`config.mk`:
```
export PLATFORM = asap7
export DESIGN_NAME = mem_stage
export DESIGN_NICKNAME = d
export VERILOG_FILES = /design/src/rtl/mem_stage.sv
export SDC_FILE = /design/constraint.sdc
export NUM_CORES = 1
export LEC_CHECK = 0
export ABC_AREA = 1
export BUFFER_PORTS_ARGS = -buffer_cell BUFx4_ASAP7_75t_R
export CAP_MARGIN = 5
export CORE_MARGIN = 1.2
export CORE_UTILIZATION = 40
export CORNER = BC
export DETAILED_ROUTE_END_ITERATION = 7
export PLACE_DENSITY = 0.66
export REMOVE_ABC_BUFFERS = 1
export SLEW_MARGIN = 20
export SYNTH_ARGS = -nofsm -noshare
export SYNTH_HDL_FRONTEND = slang
export SYNTH_SLANG_ARGS = --single-unit
export TNS_END_PERCENT = 20
```
`constraint.sdc`:
```
# times in ps, capacitances in fF
create_clock -name clock -period 610 [get_ports clock]
set_input_delay 61 -clock clock [delete_from_list [all_inputs] [get_ports clock]]
set_output_delay 61 -clock clock [all_outputs]
set_load 1 [all_outputs]
```
`src/rtl/mem_stage.sv`:
```
// MEM pipeline stage: EX/MEM register, data-memory request FSM with timeout,
// load lane extraction/extension and the MEM/WB writeback register.
module mem_stage #(
  parameter int TIMEOUT_CYCLES = 255
) (
  input  logic        clock,
  input  logic        reset_n,
  input  logic        in_valid,
  input  logic [31:0] in_result,
  input  logic [31:0] in_store_data,
  input  logic        in_load_inst,
  input  logic        in_store_inst,
  input  logic [1:0]  in_size,
  input  logic        in_load_u,
  input  logic [4:0]  in_dest_reg,
  input  logic        in_dest_reg_valid,
  input  logic        in_inval_dest_reg,
  output logic        stall,
  output logic [31:0] ex_mem_result,
  output logic [4:0]  ex_mem_dest_reg,
  output logic        ex_mem_dest_reg_valid,
  output logic [31:0] mem_wb_result,
  output logic [4:0]  mem_wb_dest_reg,
  output logic        mem_wb_dest_reg_valid,
  output logic        dmem_req,
  output logic        dmem_we,
  output logic [31:0] dmem_addr,
  output logic [3:0]  dmem_be,
  output logic [31:0] dmem_wdata,
  input  logic        dmem_ack,
  input  logic [31:0] dmem_rdata,
  output logic        addr_err,
  output logic        bus_err
);

  localparam int CW = (TIMEOUT_CYCLES > 1) ? $clog2(TIMEOUT_CYCLES) : 1;
  localparam logic [CW-1:0] TO_LAST = CW'(TIMEOUT_CYCLES - 1);

  localparam logic [0:0] ST_IDLE = 1'b0;
  localparam logic [0:0] ST_WAIT = 1'b1;

  logic        m_valid;
  logic [31:0] m_result;
  logic [31:0] m_store_data;
  logic        m_load;
  logic        m_store;
  logic [1:0]  m_size;
  logic        m_load_u;
  logic [4:0]  m_dest_reg;
  logic        m_dest_reg_valid;
  logic        m_inval_dest_reg;

  logic [0:0]    state;
  logic [CW-1:0] cnt;

  logic        is_load;
  logic        is_store;
  logic        aligned;
  logic        pending;
  logic        timeout;
  logic [31:0] load_data;

  // Select the addressed lane of the read word and sign- or zero-extend it.
  function automatic logic [31:0] load_extend(
    input logic [31:0] rdata,
    input logic [1:0]  offset,
    input logic [1:0]  size,
    input logic        zext
  );
    logic [31:0] shifted;
    logic [15:0] half;
    logic [31:0] result;
    shifted = rdata >> {offset, 3'b000};
    half    = offset[1] ? rdata[31:16] : rdata[15:0];
    case (size)
      2'd0: begin
        if (zext) begin
          result = {24'h000000, shifted[7:0]};
        end else begin
          result = {{24{shifted[7]}}, shifted[7:0]};
        end
      end
      2'd1: begin
        if (zext) begin
          result = {16'h0000, half};
        end else begin
          result = {{16{half[15]}}, half};
        end
      end
      default: result = rdata;
    endcase
    return result;
  endfunction

  // Access decode, handshake outputs and request formatting.
  always_comb begin
    is_load  = m_valid & m_load;
    // A simultaneous load flag wins, so the store is ignored.
    is_store = m_valid & m_store & ~m_load;
    case (m_size)
      2'd0:    aligned = 1'b1;
      2'd1:    aligned = ~m_result[0];
      default: aligned = (m_result[1:0] == 2'b00);
    endcase
    pending   = (is_load | is_store) & aligned;
    addr_err  = (is_load | is_store) & ~aligned;
    timeout   = pending & (state == ST_WAIT) & (cnt == TO_LAST) & ~dmem_ack;
    bus_err   = timeout;
    stall     = pending & ~dmem_ack & ~timeout;
    dmem_req  = pending;
    dmem_we   = is_store;
    dmem_addr = {m_result[31:2], 2'b00};
    if (pending) begin
      case (m_size)
        2'd0:    dmem_be = 4'b0001 << m_result[1:0];
        2'd1:    dmem_be = m_result[1] ? 4'b1100 : 4'b0011;
        default: dmem_be = 4'b1111;
      endcase
    end else begin
      dmem_be = 4'b0000;
    end
    case (m_size)
      2'd0:    dmem_wdata = {4{m_store_data[7:0]}};
      2'd1:    dmem_wdata = {2{m_store_data[15:0]}};
      default: dmem_wdata = m_store_data;
    endcase
    load_data = load_extend(dmem_rdata, m_result[1:0], m_size, m_load_u);
    ex_mem_result         = m_result;
    ex_mem_dest_reg       = m_dest_reg;
    // Loads are not forwarded from here; decode inserts the load-use bubble.
    ex_mem_dest_reg_valid = m_valid & m_dest_reg_valid & ~m_inval_dest_reg & ~m_load;
  end

  // EX/MEM register: captures EX output unless the stage is stalled.
  always_ff @(posedge clock) begin
    if (!reset_n) begin
      m_valid          <= 1'b0;
      m_result         <= 32'h0000_0000;
      m_store_data     <= 32'h0000_0000;
      m_load           <= 1'b0;
      m_store          <= 1'b0;
      m_size           <= 2'b00;
      m_load_u         <= 1'b0;
      m_dest_reg       <= 5'd0;
      m_dest_reg_valid <= 1'b0;
      m_inval_dest_reg <= 1'b0;
    end else if (!stall) begin
      m_valid          <= in_valid;
      m_result         <= in_result;
      m_store_data     <= in_store_data;
      m_load           <= in_load_inst;
      m_store          <= in_store_inst;
      m_size           <= in_size;
      m_load_u         <= in_load_u;
      m_dest_reg       <= in_dest_reg;
      m_dest_reg_valid <= in_dest_reg_valid;
      m_inval_dest_reg <= in_inval_dest_reg;
    end
  end

  // Request FSM: IDLE issues, WAIT holds the request until ack or timeout.
  always_ff @(posedge clock) begin
    if (!reset_n) begin
      state <= ST_IDLE;
      cnt   <= '0;
    end else begin
      case (state)
        ST_IDLE: begin
          if (pending && !dmem_ack) begin
            state <= ST_WAIT;
            cnt   <= '0;
          end
        end
        ST_WAIT: begin
          if (!pending || dmem_ack || timeout) begin
            state <= ST_IDLE;
          end else begin
            cnt <= cnt + CW'(1);
          end
        end
        default: begin
          state <= ST_IDLE;
          cnt   <= '0;
        end
      endcase
    end
  end

  // MEM/WB register: stall, error and store cycles write back as bubbles.
  always_ff @(posedge clock) begin
    if (!reset_n) begin
      mem_wb_result         <= 32'h0000_0000;
      mem_wb_dest_reg       <= 5'd0;
      mem_wb_dest_reg_valid <= 1'b0;
    end else begin
      mem_wb_result         <= m_load ? load_data : m_result;
      mem_wb_dest_reg       <= m_dest_reg;
      mem_wb_dest_reg_valid <= m_valid & m_dest_reg_valid & ~m_inval_dest_reg &
                               ~stall & ~addr_err & ~bus_err & ~is_store;
    end
  end

endmodule

```
After elaboration in Yosys (flattened, before gate mapping):

Index checks and enable logic that the tools add are counted.

* input bits: 112
* output and inout bits: 149
* bits in registers: 124
* logic and storage cells: 74

* $add $sub $neg: 1
* equal/unequal tests: 4
* shift-type cells: 2
* reduce and logical (&&, ||, !) cells: 8
* bitwise logic cells: 28
* muxes and demuxes: 16

Operators with widths (count)
* $pmux W32 S2: 2
* $mux W32: 3
* $shr A32 B5 Y8: 1
* $and A1 B1 Y1: 17
* $mux W16: 1
* $mux W8: 2
* $pmux W8 S2: 1
* $not A1 Y1: 10
* $add A8 B1 Y8 const B: 1
* $eq A8 B8 Y1 const B: 1
* $mux W4: 2
* $pmux W4 S2: 1
* $logic_not A2 Y1: 2
* $ne A2 B2 Y1 const B: 2
* $pmux W1 S2: 2
* $shl A1 B2 Y4 const A: 1
* $eq A2 B1 Y1 const B: 1
* $logic_not A1 Y1: 2
* $logic_or A1 B1 Y1: 2
* $mux W1: 2
* $reduce_and A2 Y1: 1
* $logic_and A1 B1 Y1: 1
* $or A1 B1 Y1: 1

Longest topological paths before layout:

Gate-level depths: netlist (run 1).

* depth in word-level cells: 14
* gate-level depth with buffers: 11
* gate-level depth less buffers: 8

Worst setup path after synthesis (run 1):

No wires, ideal clock.

* kind: register to output
* start point: register m_size[1]
* end point: output stall
* arrival: 161.2 ps
* cell stages (with the launch flop): 6
* path slack: 387.8 ps
* path buffers: 1
* data required time: 549.0 ps
* cells stage by stage: DFFHQNx1 NAND2x1 AOI211x1 NAND2x1 INVx2 BUFx2

* longest elaborated chain between the ends: 8
* elaborated cells on any way between the ends: 10
* classes of those cells: eq/ne: 1; mux: 1; bitwise: 7; reduce/logical: 1

RTL lines
* start, declared: RTL line 47 `logic [1:0] m_size;`
* start signal, assigned: RTL line 153 `m_size <= in_size;`
* $eq A2 B1 Y1 or $logic_not A2 Y1 (tied branches): RTL line 100 `case (m_size)`
* $pmux W1 S2 *: RTL line 100
* $and A1 B1 Y1 *: RTL line 105 `pending = (is_load | is_store) & aligned;`
* $and A1 B1 Y1 (3 in a row): RTL line 107 `timeout = pending & (state == ST_WAIT) & (cnt == TO_LAST) & ~dmem_ack;`
* $not A1 Y1: RTL line 109 `stall = pending & ~dmem_ack & ~timeout;`
* $and A1 B1 Y1 *: RTL line 109
* end, declared: RTL line 18 `output logic stall,`

Mark *: on every way between the ends. The rest lies on a longest branch, timed or not.

Final worst setup path (run 1):

Ends and elaborated chain as after synthesis.

==> impl_metrics.csv, run 1 <==
group,metric,value,unit
status,status,"complete, no violations",
critical_path,crit_path_top_delay_cell,"AOI211x1",
drt,postRouteAntennaNets,0,
worst_hold_path,hold_class,"in -> reg",
synth,async_reset_ff_share,0,%
cts,ctsResizeCount,0,
synth,synth_most_common_cell,"NAND2x1",
drt,drt-initial-drc-count,135,
critical_path,regToRegEndpoint,"m_store_data[14]",
synth,yosysUniqueCellTypes,30,
cts,cts_buffer_depth,2,
cells_and_area,drive_above_1_share,31.4,%
synth,synth_ff_type,"DFFHQNx1",
cts,numCtsBuffers,17,
floorplan,core-area,241,µm²
synth,syn_inst,838,
critical_path,critical_path_peak_fanout,58,
global_route,grt_pass1_wl,3.71,mm
floorplan,die_area,329,µm²
critical_path,path_delay_family,"buffers and inverters",
synth,netlist_area,99.0,µm²
synth,yosysWarnings,1,
drt,routedWlPerCell,2.13,µm
critical_path,critPathMostFrequentCell,"BUFx3",
sta,setup_viol,0,
critical_path,rr_worst_depth,9,
drt,drc,0,
power_and_ir_drop,peakVddDrop,2.97,mV
synth,ys_top_cells_by_count,"NAND2x1, AOI21x1, INVx1",
sta,relSlewSlack,41.5,%
drt,viasPerCell,6.42,
sta,timing.final.ws_setup,127,ps
run,max_cap_viol_count,0,
placed_design,gp_congestion,0.537,
critical_path,critPathRequiredTime,549,ps
cts,cts.sinks,124,
critical_path,r2r_slack,218,ps
critical_path,worstPathArrival,422,ps
synth,synth_area_per_cell,0.118,µm²
power_and_ir_drop,p_int,733,µW
synth,synth_seq_cells,124,
floorplan,initial_core_util,41.1,%
critical_path,path_cells,"BUFx3 -> NAND2x1 -> BUFx3 -> AOI211x1 -> NAND2x2 -> INVx3 -> BUFx4",
sta,fmax,2.07,GHz
power_and_ir_drop,pwr-share-comb,18.7,%
cts,cts_tree,"done",
critical_path,critPathLaunchType,"register",
power_and_ir_drop,seq_power_share,34.4,%
cells_and_area,diodes,0,
power_and_ir_drop,p_sw_share,24.6,%
sta,drv_slew,0,
worst_hold_path,worstHoldStart,"in_store_data[16]",
cts,clk_latency,61,ps
floorplan,die_h,18.1,µm
power_and_ir_drop,p_clk_share,46.9,%
critical_path,path_buf_inv,4,
cts,htreeDepth,4,
power_and_ir_drop,cellPowerDensity,7490,mW/mm²
sta,finalHoldViolCount,0,
cells_and_area,areaGrowthSynthToFinish,31.1,%
drt,routed-via-count,7421,
global_route,grt_usage,8.95,%
synth,synth.largest_area_cell,"DFFHQNx1",
power_and_ir_drop,p_sw,240,µW
global_route,grt_pass1_vias,7020,
critical_path,critPathCaptureType,"output pin",
sta,tightest_slew,187,ps
synth,seq_area_frac_synth,36.5,%
worst_hold_path,min_path_cells,3,
synth,yosys.area.top_type_share,36.5,%
sta,timing.final.crit_share,79.2,%
critical_path,r2r-start,"m_size[1]",
drt,routed_wl,2.46,mm
critical_path,crit_type,"reg -> out",
floorplan,die_w,18.1,µm
cts,clk_pin_slew,11,ps
sta,rsz0062_at_grt,"false",
global_route,grt-ovfl-total,0,
placed_design,portBuffers,258,
global_route,grt_max_degree,76,
power_and_ir_drop,p_leak,77.8,nW
floorplan,placementRows,57,
placed_design,place_hpwl,1.81,mm
cts,cts-hold-fix-buffers,0,
sta,skew,3.36,ps
sta,min_period,483,ps
power_and_ir_drop,power,973,µW
worst_hold_path,hold_path_end,"m_store_data[16]",
cells_and_area,fin_nets,1142,
drt,drtPass1Iterations,3,
placed_design,dp_slack,197,ps
critical_path,critPathMaxStageDelay,79,ps
cts,cts_setup_buffers,0,
cts,clock-root-buffer,"BUFx4",
synth,synth_area_leaders,"DFFHQNx1, NAND2x1, AOI21x1",
floorplan,pin_count,261,
[power groups by stage]
stage | clock, mW | combinational (mW) | sequential [mW]
2_1_floorplan | 0 | 0.111 | 0.346
3_3_place_gp | 0 | 0.182 | 0.343
3_5_place_dp | 0 | 0.183 | 0.343
4_1_cts | 0.460 | 0.183 | 0.335
5_1_grt | 0.472 | 0.191 | 0.335
6_report | 0.456 | 0.182 | 0.335
[how the worst max path moves through the flow]
| stage | start | endpoint | slack [ps] | cells past startpoint |
|---|---|---|---|---|
| after global placement | m_size[1] | stall | 198 | 7 |
| after floorplan | m_size[1] | cnt[6] | -247 | 6 |
| after CTS | m_size[1] | stall | 129 | 7 |
| after detailed placement | m_size[1] | stall | 197 | 7 |
| after global routing | m_size[1] | stall | 103 | 7 |
| final | m_size[1] | stall | 127 | 7 |
[worst min-delay path, stage by stage]
cell and delay (ps):
BUFx4 16, OAI21x1 8, NOR2x1 6
[layer usage]
| metal | vias to the layer above | wire length, µm | global-route usage, % |
|---|---|---|---|
| M6 | 0 | 0 | 0 |
| M4 | 124 | 286 | 4.41 |
| M7 | - | 0 | 0 |
| M3 | 414 | 1040 | 15.7 |
| M5 | 0 | 132 | 3.15 |
| M1 | 2990 | - | - |
| M2 | 3893 | 1000 | 21.1 |
[kinds of logic (layout without fill, tap and decap cells)]
group,after synthesis,in the layout,synth area share [%]
XOR/XNOR,1,1,0.162
AO/OA/AOI/OAI,234,234,27.2
flip-flops,124,124,36.5
AND/OR/NAND/NOR,255,255,22.8
other,1,2,0.0442
buffers and inverters,223,426,13.3
[final cells by class]
| cell class | count | area, µm² |
|---|---|---|
| Clock inverter | 6 | 0.554 |
| Inverter | 127 | 5.63 |
| Multi-Input combinational cell | 490 | 49.8 |
| Fill cell | 1331 | 111 |
| Timing Repair Buffer | 268 | 27.9 |
| Clock buffer | 25 | 6.46 |
| Tap cell | 114 | 3.32 |
| Tie cell | 2 | 0.0875 |
| Sequential cell | 124 | 36.2 |
[cells in the final DEF, fill, tap and decap left out, drive strengths merged, types with 2 or more instances in the layout]
master	n
AND2	13
AND3	18
AO21	61
AO221	8
AOI21	125
AOI221	13
BUF	293
DFFHQN	124
INV	133
NAND2	171
NOR2	46
NOR3	2
OA21	4
OA211	3
OAI21	18
TIELO	2
[per-stage QoR]
| stage | util, % | cell area (µm²) | cells | hold WS [ps] | setup TNS (ps) |
|---|---|---|---|---|---|
| after floorplan | - | 91.5 | 743 | 36.1 | -19957 |
| after global placement | 50.6 | 122 | 1122 | 36.4 | 0 |
| after detailed placement | 50.7 | 122 | 1123 | 36.7 | 0 |
| after CTS | 53.6 | 129 | 1154 | 17.0 | 0 |
| after global routing | 53.9 | 130 | 1156 | 16.1 | 0 |
| final | 53.9 | 130 | 1156 | 18.8 | 0 |
No activity file was read; power rests on OpenSTA's default activity.
==> inputs of run 2 (changes only) <==
--- a/config.mk
+++ b/config.mk
@@ -5,14 +5,14 @@
 export SDC_FILE = /design/constraint.sdc
 export NUM_CORES = 1
 export LEC_CHECK = 0
-export ABC_AREA = 1
+export ABC_AREA = 0
 export BUFFER_PORTS_ARGS = -buffer_cell BUFx4_ASAP7_75t_R
 export CAP_MARGIN = 5
 export CORE_MARGIN = 1.2
 export CORE_UTILIZATION = 40
 export CORNER = BC
 export DETAILED_ROUTE_END_ITERATION = 7
-export PLACE_DENSITY = 0.66
+export PLACE_DENSITY = 0.67
 export REMOVE_ABC_BUFFERS = 1
 export SLEW_MARGIN = 20
 export SYNTH_ARGS = -nofsm -noshare
==> constraint.sdc (replaced) <==
# times in ps, capacitances in fF
create_clock -name clock -period 490 [get_ports clock]
set_input_delay 49 -clock clock [delete_from_list [all_inputs] [get_ports clock]]
set_output_delay 49 -clock clock [all_outputs]
set_load 1 [all_outputs]
==> run 2 against run 1 <==
  * The run now ends with max-slew violations unresolved
  * Sequential share of layout area is 2.5 points higher
  * Power up 19%
  * Routed wire length about the same
  * Critical path type unchanged
==> impl_metrics.csv, run 2 <==
group,metric,value,unit
sta,fmax,2.86,GHz
sta,min_period,349,ps
power_and_ir_drop,pwr-share-comb,20.4,%
sta,timing.final.crit_share,71.3,%
sta,skew,3.38,ps
critical_path,critPathLaunchType,"register",
floorplan,initial_core_util,40.8,%
status,violations,"max-slew violations",
synth,ys_top_cells_by_count,"DFFHQNx1, INVx1, AO21x1",
cts,cts.sinks,124,
critical_path,r2r-start,"ex_mem_result[1]",
sta,tightest_slew,323,ps
floorplan,die_h,17.5,µm
critical_path,rr_worst_depth,5,
synth,netlist_area,91.4,µm²
critical_path,critPathRequiredTime,441,ps
critical_path,crit_end,"dmem_be[1]",
synth,yosysUniqueCellTypes,35,
critical_path,critical_path_peak_fanout,35,
critical_path,critPathMaxStageDelay,49,ps
placed_design,placedCellCount,1017,
sta,drv_slew,15,
cts,cts-hold-fix-buffers,0,
synth,synth_area_leaders,"DFFHQNx1, OA211x2, AO21x1",
global_route,grt-ovfl-total,0,
drt,postRouteAntennaNets,0,
cts,htreeDepth,4,
drt,routed_wl,2.46,mm
synth,yosys.area.top_type_share,39.6,%
global_route,grt_max_degree,117,
cts,cts_tree,"done",
power_and_ir_drop,cellPowerDensity,9740,mW/mm²
cells_and_area,multi_input_area,41.1,µm²
cts,numCtsBuffers,17,
power_and_ir_drop,seq_power_share,36.2,%
synth,synth_seq_cells,124,
power_and_ir_drop,p_sw_share,23.2,%
global_route,m2_usage,21.4,%
synth,synth.largest_area_cell,"DFFHQNx1",
cells_and_area,fin_nets,1038,
cts,ctsResizeCount,0,
cells_and_area,areaGrowthSynthToFinish,30.2,%
cells_and_area,seq_area,36.2,µm²
sta,setup_viol,0,
sta,fin_setup_tns,0,ps
cells_and_area,utilization,53.2,%
power_and_ir_drop,peakVddDrop,3.33,mV
drt,drtPass1Iterations,5,
drt,routedWlPerCell,2.34,µm
drt,routed-via-count,7458,
global_route,grt_use_m4,4.83,%
worst_hold_path,hold_class,"in -> reg",
drt,viasPerCell,7.12,
global_route,grt_util_m3,16.4,%
power_and_ir_drop,p_int,890,µW
drt,drc,0,
floorplan,pin_count,261,
power_and_ir_drop,p_clk_share,43.4,%
critical_path,crit_type,"reg -> out",
cells_and_area,diodes,0,
critical_path,crit_path_top_delay_cell,"NOR2x1",
drt,drt-initial-drc-count,257,
sta,finalHoldViolCount,0,
floorplan,die_area,307,µm²
global_route,grt_pass1_wl,3.64,mm
global_route,grt_usage,9.42,%
run,max_cap_viol_count,0,
global_route,top_usage_layer,"M2",
critical_path,worstSetupStartpoint,"m_size[1]",
placed_design,portBuffers,258,
cts,clk_pin_slew,11,ps
critical_path,regToRegEndpoint,"ex_mem_result[10]",
sta,relSlewSlack,-1.05,%
synth,async_reset_ff_share,0,%
critical_path,r2r_slack,170,ps
cts,cts_buffer_depth,2,
global_route,grt_pass1_vias,6886,
synth,seq_area_frac_synth,39.6,%
cells_and_area,most-common-layout-cells,"BUFx4, DFFHQNx1, INVx1",
cells_and_area,final_cells,1048,
cts,clock-root-buffer,"BUFx4",
floorplan,placementRows,55,
power_and_ir_drop,p_sw,269,µW
placed_design,place_hpwl,1.73,mm
sta,rsz0062_at_grt,"false",
floorplan,die_w,17.5,µm
cells_and_area,drive_above_1_share,51.8,%
floorplan,core-area,224,µm²
power_and_ir_drop,p_leak,72.9,nW
cells_and_area,fillerInstances,1222,
synth,yosysWarnings,1,
synth,synth_ff_type,"DFFHQNx1",
critical_path,critPathCaptureType,"output pin",
critical_path,worstPathArrival,300,ps
status,status,"complete, but fails checks",
critical_path,path_cells,"BUFx3 -> NAND2x2 -> NOR2x1 -> OA211x2 -> BUFx4",
cts,clk_latency,61,ps
worst_hold_path,min_path_cells,2,
synth,synth_area_per_cell,0.123,µm²
placed_design,gp_congestion,0.549,
cts,cts_setup_buffers,0,
synth,syn_inst,744,
cells_and_area,final_common_cell,"BUFx4",
synth,synth_most_common_cell,"DFFHQNx1",
run 2: cell types whose count changed in the layout (fill, tap and decap cells not counted), moves of 6 or more:
cell and delta:
AO22x1 +10, INVx1 -6, NOR2x1 -39, AOI21x1 -121, AND3x1 -10, OA211x2 +104, AND2x2 +17, AO21x1 +50
AO221x1 +13, NAND2x1 -141, OAI21x1 -17, OA21x2 +35, AOI221x1 -13
run 2: stage by stage:
stage / worst slack (ps) / total power, mW / cell area [µm²] / hold slack (ps)
global placement: 167 / 0.665 / 113 / 42.5
finish: 141 / 1.16 / 119 / 8.43
CTS: 143 / 1.16 / 119 / 7.06
floorplan: 27.5 / 0.551 / 82.7 / 41.4
global route: 126 / 1.19 / 119 / 5.20
detailed placement: 166 / 0.666 / 113 / 42.8
run 2: worst min-delay path by stage:
stage               to  slack [ps]      from
5_1_grt        m_valid           5  in_valid
4_1_cts        m_valid           7  in_valid
3_5_place_dp    cnt[6]          43    cnt[6]
2_1_floorplan   cnt[6]          41    cnt[6]
6_report       m_valid           8  in_valid
3_3_place_gp    cnt[6]          43    cnt[6]
run 2: routing by layer:
metal | up-vias | wire length, µm
M1 | 2877 | -
M2 | 3844 | 931
M3 | 583 | 1030
M4 | 150 | 341
M5 | 2 | 155
M6 | 2 | 0
M7 | - | 0
run 2: cells by family (layout without fill, tap and decap cells):
logic type      count (synthesis)  after routing  share of synthesized area (%)
flops                         124            124                           39.6
xor+xnor                        4              4                          0.734
compound gates                298            298                           34.9
other cells                     1              2                         0.0479
simple gates                   93             93                           9.35
buf+inv                       224            417                           15.4
run 2: critical path, delay by kind of cell, from the launching register on:
family                 cells  cell delay [ps]
DFF                        1               38
and+or+nand+nor            2               98
AOI/OAI and AO/OA          1               34
buffers and inverters      2               59
run 2: layout make-up:
cell class / instances / area share [%]
tie: 2 / 0.0735
inverter: 121 / 4.49
clock buffer: 26 / 4.82
multi-input combinational: 395 / 34.6
tap: 110 / 2.70
sequential: 124 / 30.4
timing repair buffer: 265 / 22.6
clock inverter: 5 / 0.331
run 2: power groups by stage:
stage	logic [mW]	clock network [mW]	registers [mW]
CTS	0.237	0.507	0.419
global route	0.246	0.520	0.420
detailed placement	0.236	0	0.430
floorplan	0.119	0	0.432
global placement	0.236	0	0.429
finish	0.237	0.503	0.419
==> inputs of run 3 (changes only) <==
--- a/config.mk
+++ b/config.mk
@@ -5,14 +5,14 @@
 export SDC_FILE = /design/constraint.sdc
 export NUM_CORES = 1
 export LEC_CHECK = 0
-export ABC_AREA = 0
+export ABC_AREA = 1
 export BUFFER_PORTS_ARGS = -buffer_cell BUFx4_ASAP7_75t_R
 export CAP_MARGIN = 5
 export CORE_MARGIN = 1.2
 export CORE_UTILIZATION = 40
 export CORNER = BC
 export DETAILED_ROUTE_END_ITERATION = 7
-export PLACE_DENSITY = 0.67
+export PLACE_DENSITY = 0.69
 export REMOVE_ABC_BUFFERS = 1
 export SLEW_MARGIN = 20
 export SYNTH_ARGS = -nofsm -noshare
==> constraint.sdc (replaced) <==
# times in ps, capacitances in fF
create_clock -name clock -period 318 [get_ports clock]
set_input_delay 31.8 -clock clock [delete_from_list [all_inputs] [get_ports clock]]
set_output_delay 31.8 -clock clock [all_outputs]
set_load 1 [all_outputs]
==> run 3 against run 2 <==
  * The flow now finishes without violations
  * First-iteration DRC count fell by 36%
  * Hold slack lost 7.7 ps
  * Register-to-register slack worse by 150 ps
  * Routed wire length is 6.3% higher
  * Power grew 52%
  * Die area up 7.2%
  * Critical path depth increased by 1
  * Utilization increased by 5.1 points
  * Design area increased by 18%
  * Clock skew is 4.4 ps higher
  * Global-route usage is 0.052 points higher
  * Cell count rose by 26%
  * Critical path type unchanged
  * Largest power group unchanged
==> impl_metrics.csv, run 3 (synthesized netlist as in run 1, its figures left out) <==
group,metric,value,unit
worst_hold_path,min_path_cells,4,
global_route,grt_pass1_vias,7975,
sta,setup_viol,0,
drt,drt-initial-drc-count,165,
critical_path,critPathMaxStageDelay,39,ps
critical_path,crit_type,"reg -> out",
sta,timing.final.ws_setup,17.4,ps
cells_and_area,fin_nets,1307,
sta,finalHoldViolCount,0,
floorplan,initial_core_util,41.1,%
cts,numCtsBuffers,17,
global_route,grt_max_degree,76,
cts,cts_tree,"done",
placed_design,portBuffers,258,
cells_and_area,drive_above_1_share,40.8,%
global_route,grt_pass1_wl,3.99,mm
critical_path,worstPathArrival,269,ps
critical_path,regToRegEndpoint,"ex_mem_result[30]",
power_and_ir_drop,peakVddDrop,4.57,mV
placed_design,dp_slack,68.5,ps
worst_hold_path,hold_class,"in -> reg",
sta,relSlewSlack,39.2,%
drt,routed_wl,2.61,mm
critical_path,r2r-start,"state",
worst_hold_path,worstHoldStart,"in_result[0]",
critical_path,path_buf_inv,3,
drt,drtPass1Iterations,4,
cts,clk_pin_slew,11,ps
drt,routedWlPerCell,1.98,µm
sta,rsz0062_at_grt,"false",
global_route,grt-ovfl-total,0,
drt,routed-via-count,8183,
sta,timing.final.crit_share,94.5,%
floorplan,die_area,329,µm²
critical_path,rr_worst_depth,9,
floorplan,placementRows,57,
critical_path,crit_path_top_delay_cell,"DFFHQNx1",
placed_design,gp_congestion,0.532,
sta,tightest_slew,195,ps
critical_path,r2r_slack,22,ps
cells_and_area,utilization,58.3,%
run,max_cap_viol_count,0,
floorplan,core-area,241,µm²
floorplan,pin_count,261,
cells_and_area,final_common_cell,"BUFx4",
worst_hold_path,hold_path_end,"ex_mem_result[0]",
floorplan,die_w,18.1,µm
critical_path,path_cells,"BUFx3 -> OAI21x1 -> AOI211x1 -> NAND2x2 -> INVx3 -> BUFx4",
critical_path,critPathCaptureType,"output pin",
cells_and_area,most-common-layout-cells,"BUFx4, NAND2x1, BUFx2",
drt,postRouteAntennaNets,0,
global_route,grt_usage,9.47,%
status,status,"complete, no violations",
cts,cts.sinks,124,
sta,fmax,3.33,GHz
sta,skew,7.80,ps
cells_and_area,fillerInstances,1234,
sta,drv_slew,0,
cts,cts_buffer_depth,2,
cells_and_area,diodes,0,
cells_and_area,areaGrowthSynthToFinish,41.9,%
critical_path,critPathRequiredTime,286,ps
critical_path,critPathLaunchType,"register",
cts,clock-root-buffer,"BUFx4",
cts,ctsResizeCount,0,
drt,drc,0,
cts,clk_latency,66,ps
placed_design,place_hpwl,1.90,mm
critical_path,path_delay_family,"buffers and inverters",
power_and_ir_drop,p_leak,84.3,nW
power_and_ir_drop,cellPowerDensity,12500,mW/mm²
sta,min_period,301,ps
critical_path,critical_path_peak_fanout,22,
drt,viasPerCell,6.19,
cts,htreeDepth,4,
floorplan,die_h,18.1,µm
run 3: cell count changes in the layout (fill, tap and decap cells not counted), sizes merged, moves of 17 or more:
cell   delta
NAND2   +140
AND2     -17
OA211   -104
AOI21   +121
OAI21    +17
OA21     -35
BUF     +168
AO21     -50
NOR2     +40
run 3: per-stage QoR:
stage               instance area [µm²]  power [mW]  setup TNS, ps  hold slack, ps  cells
floorplan                          91.5       0.877         -48862            30.9    743
global placement                    123        1.01              0            36.2   1136
detailed placement                  123        1.01              0            36.6   1136
CTS                                 138        1.76              0           0.239   1291
global route                        141        1.81              0         0.00604   1322
finish                              141        1.76              0           0.745   1322
run 3: layer usage:
| layer | up-vias | global-route usage [%] | wire length [µm] |
|---|---|---|---|
| M1 | 3321 | - | - |
| M6 | 0 | 0 | 0 |
| M5 | 0 | 2.66 | 104 |
| M7 | - | 0 | 0 |
| M2 | 4233 | 21.5 | 997 |
| M4 | 131 | 4.49 | 326 |
| M3 | 498 | 17.9 | 1180 |
run 3: area by class of cell:
type	count	area [µm²]	share of cell area (%)
inverters	127	5.63	4.00
flip-flops and latches	124	36.2	25.7
tie cells	2	0.0875	0.0622
clock inverters	6	0.496	0.353
repair buffers	433	39.9	28.4
well taps	114	3.32	2.37
multi-input cells	490	49.8	35.4
clock buffers	26	5.21	3.70
run 3: worst reg2reg max path: cells and delay by family, from the launching register on:
family                 cells  stage delay [ps]
buffers and inverters      3               76
and+or+nand+nor            5              138
AOI/OAI and AO/OA          1               12
DFF                        1               61
run 3: power breakdown:
group / total (mW) / internal [mW] / switching (mW) / leakage (nW)
logic: 0.393 / 0.212 / 0.181 / 59.1
registers: 0.641 / 0.623 / 0.0179 / 20.0
clock network: 0.727 / 0.465 / 0.263 / 5.28
run 3: what timing repair did:
item,4_1_cts,5_1_grt
hold buffers,123,30
setup endpoints to repair,0,0
setup buffers,0,0
endpoints found under the hold margin,106,30
run 3: worst max-delay path by stage:
stage               depth (start not counted)      to      start  slack (ps)
floorplan                                   6  cnt[6]  m_size[1]        -539
global placement                            7  cnt[3]  m_size[1]          72
detailed placement                          7  cnt[3]  m_size[1]          68
CTS                                         6   stall  m_size[1]          16
global route                                6   stall  m_size[1]           5
finish                                      6   stall  m_size[1]          17
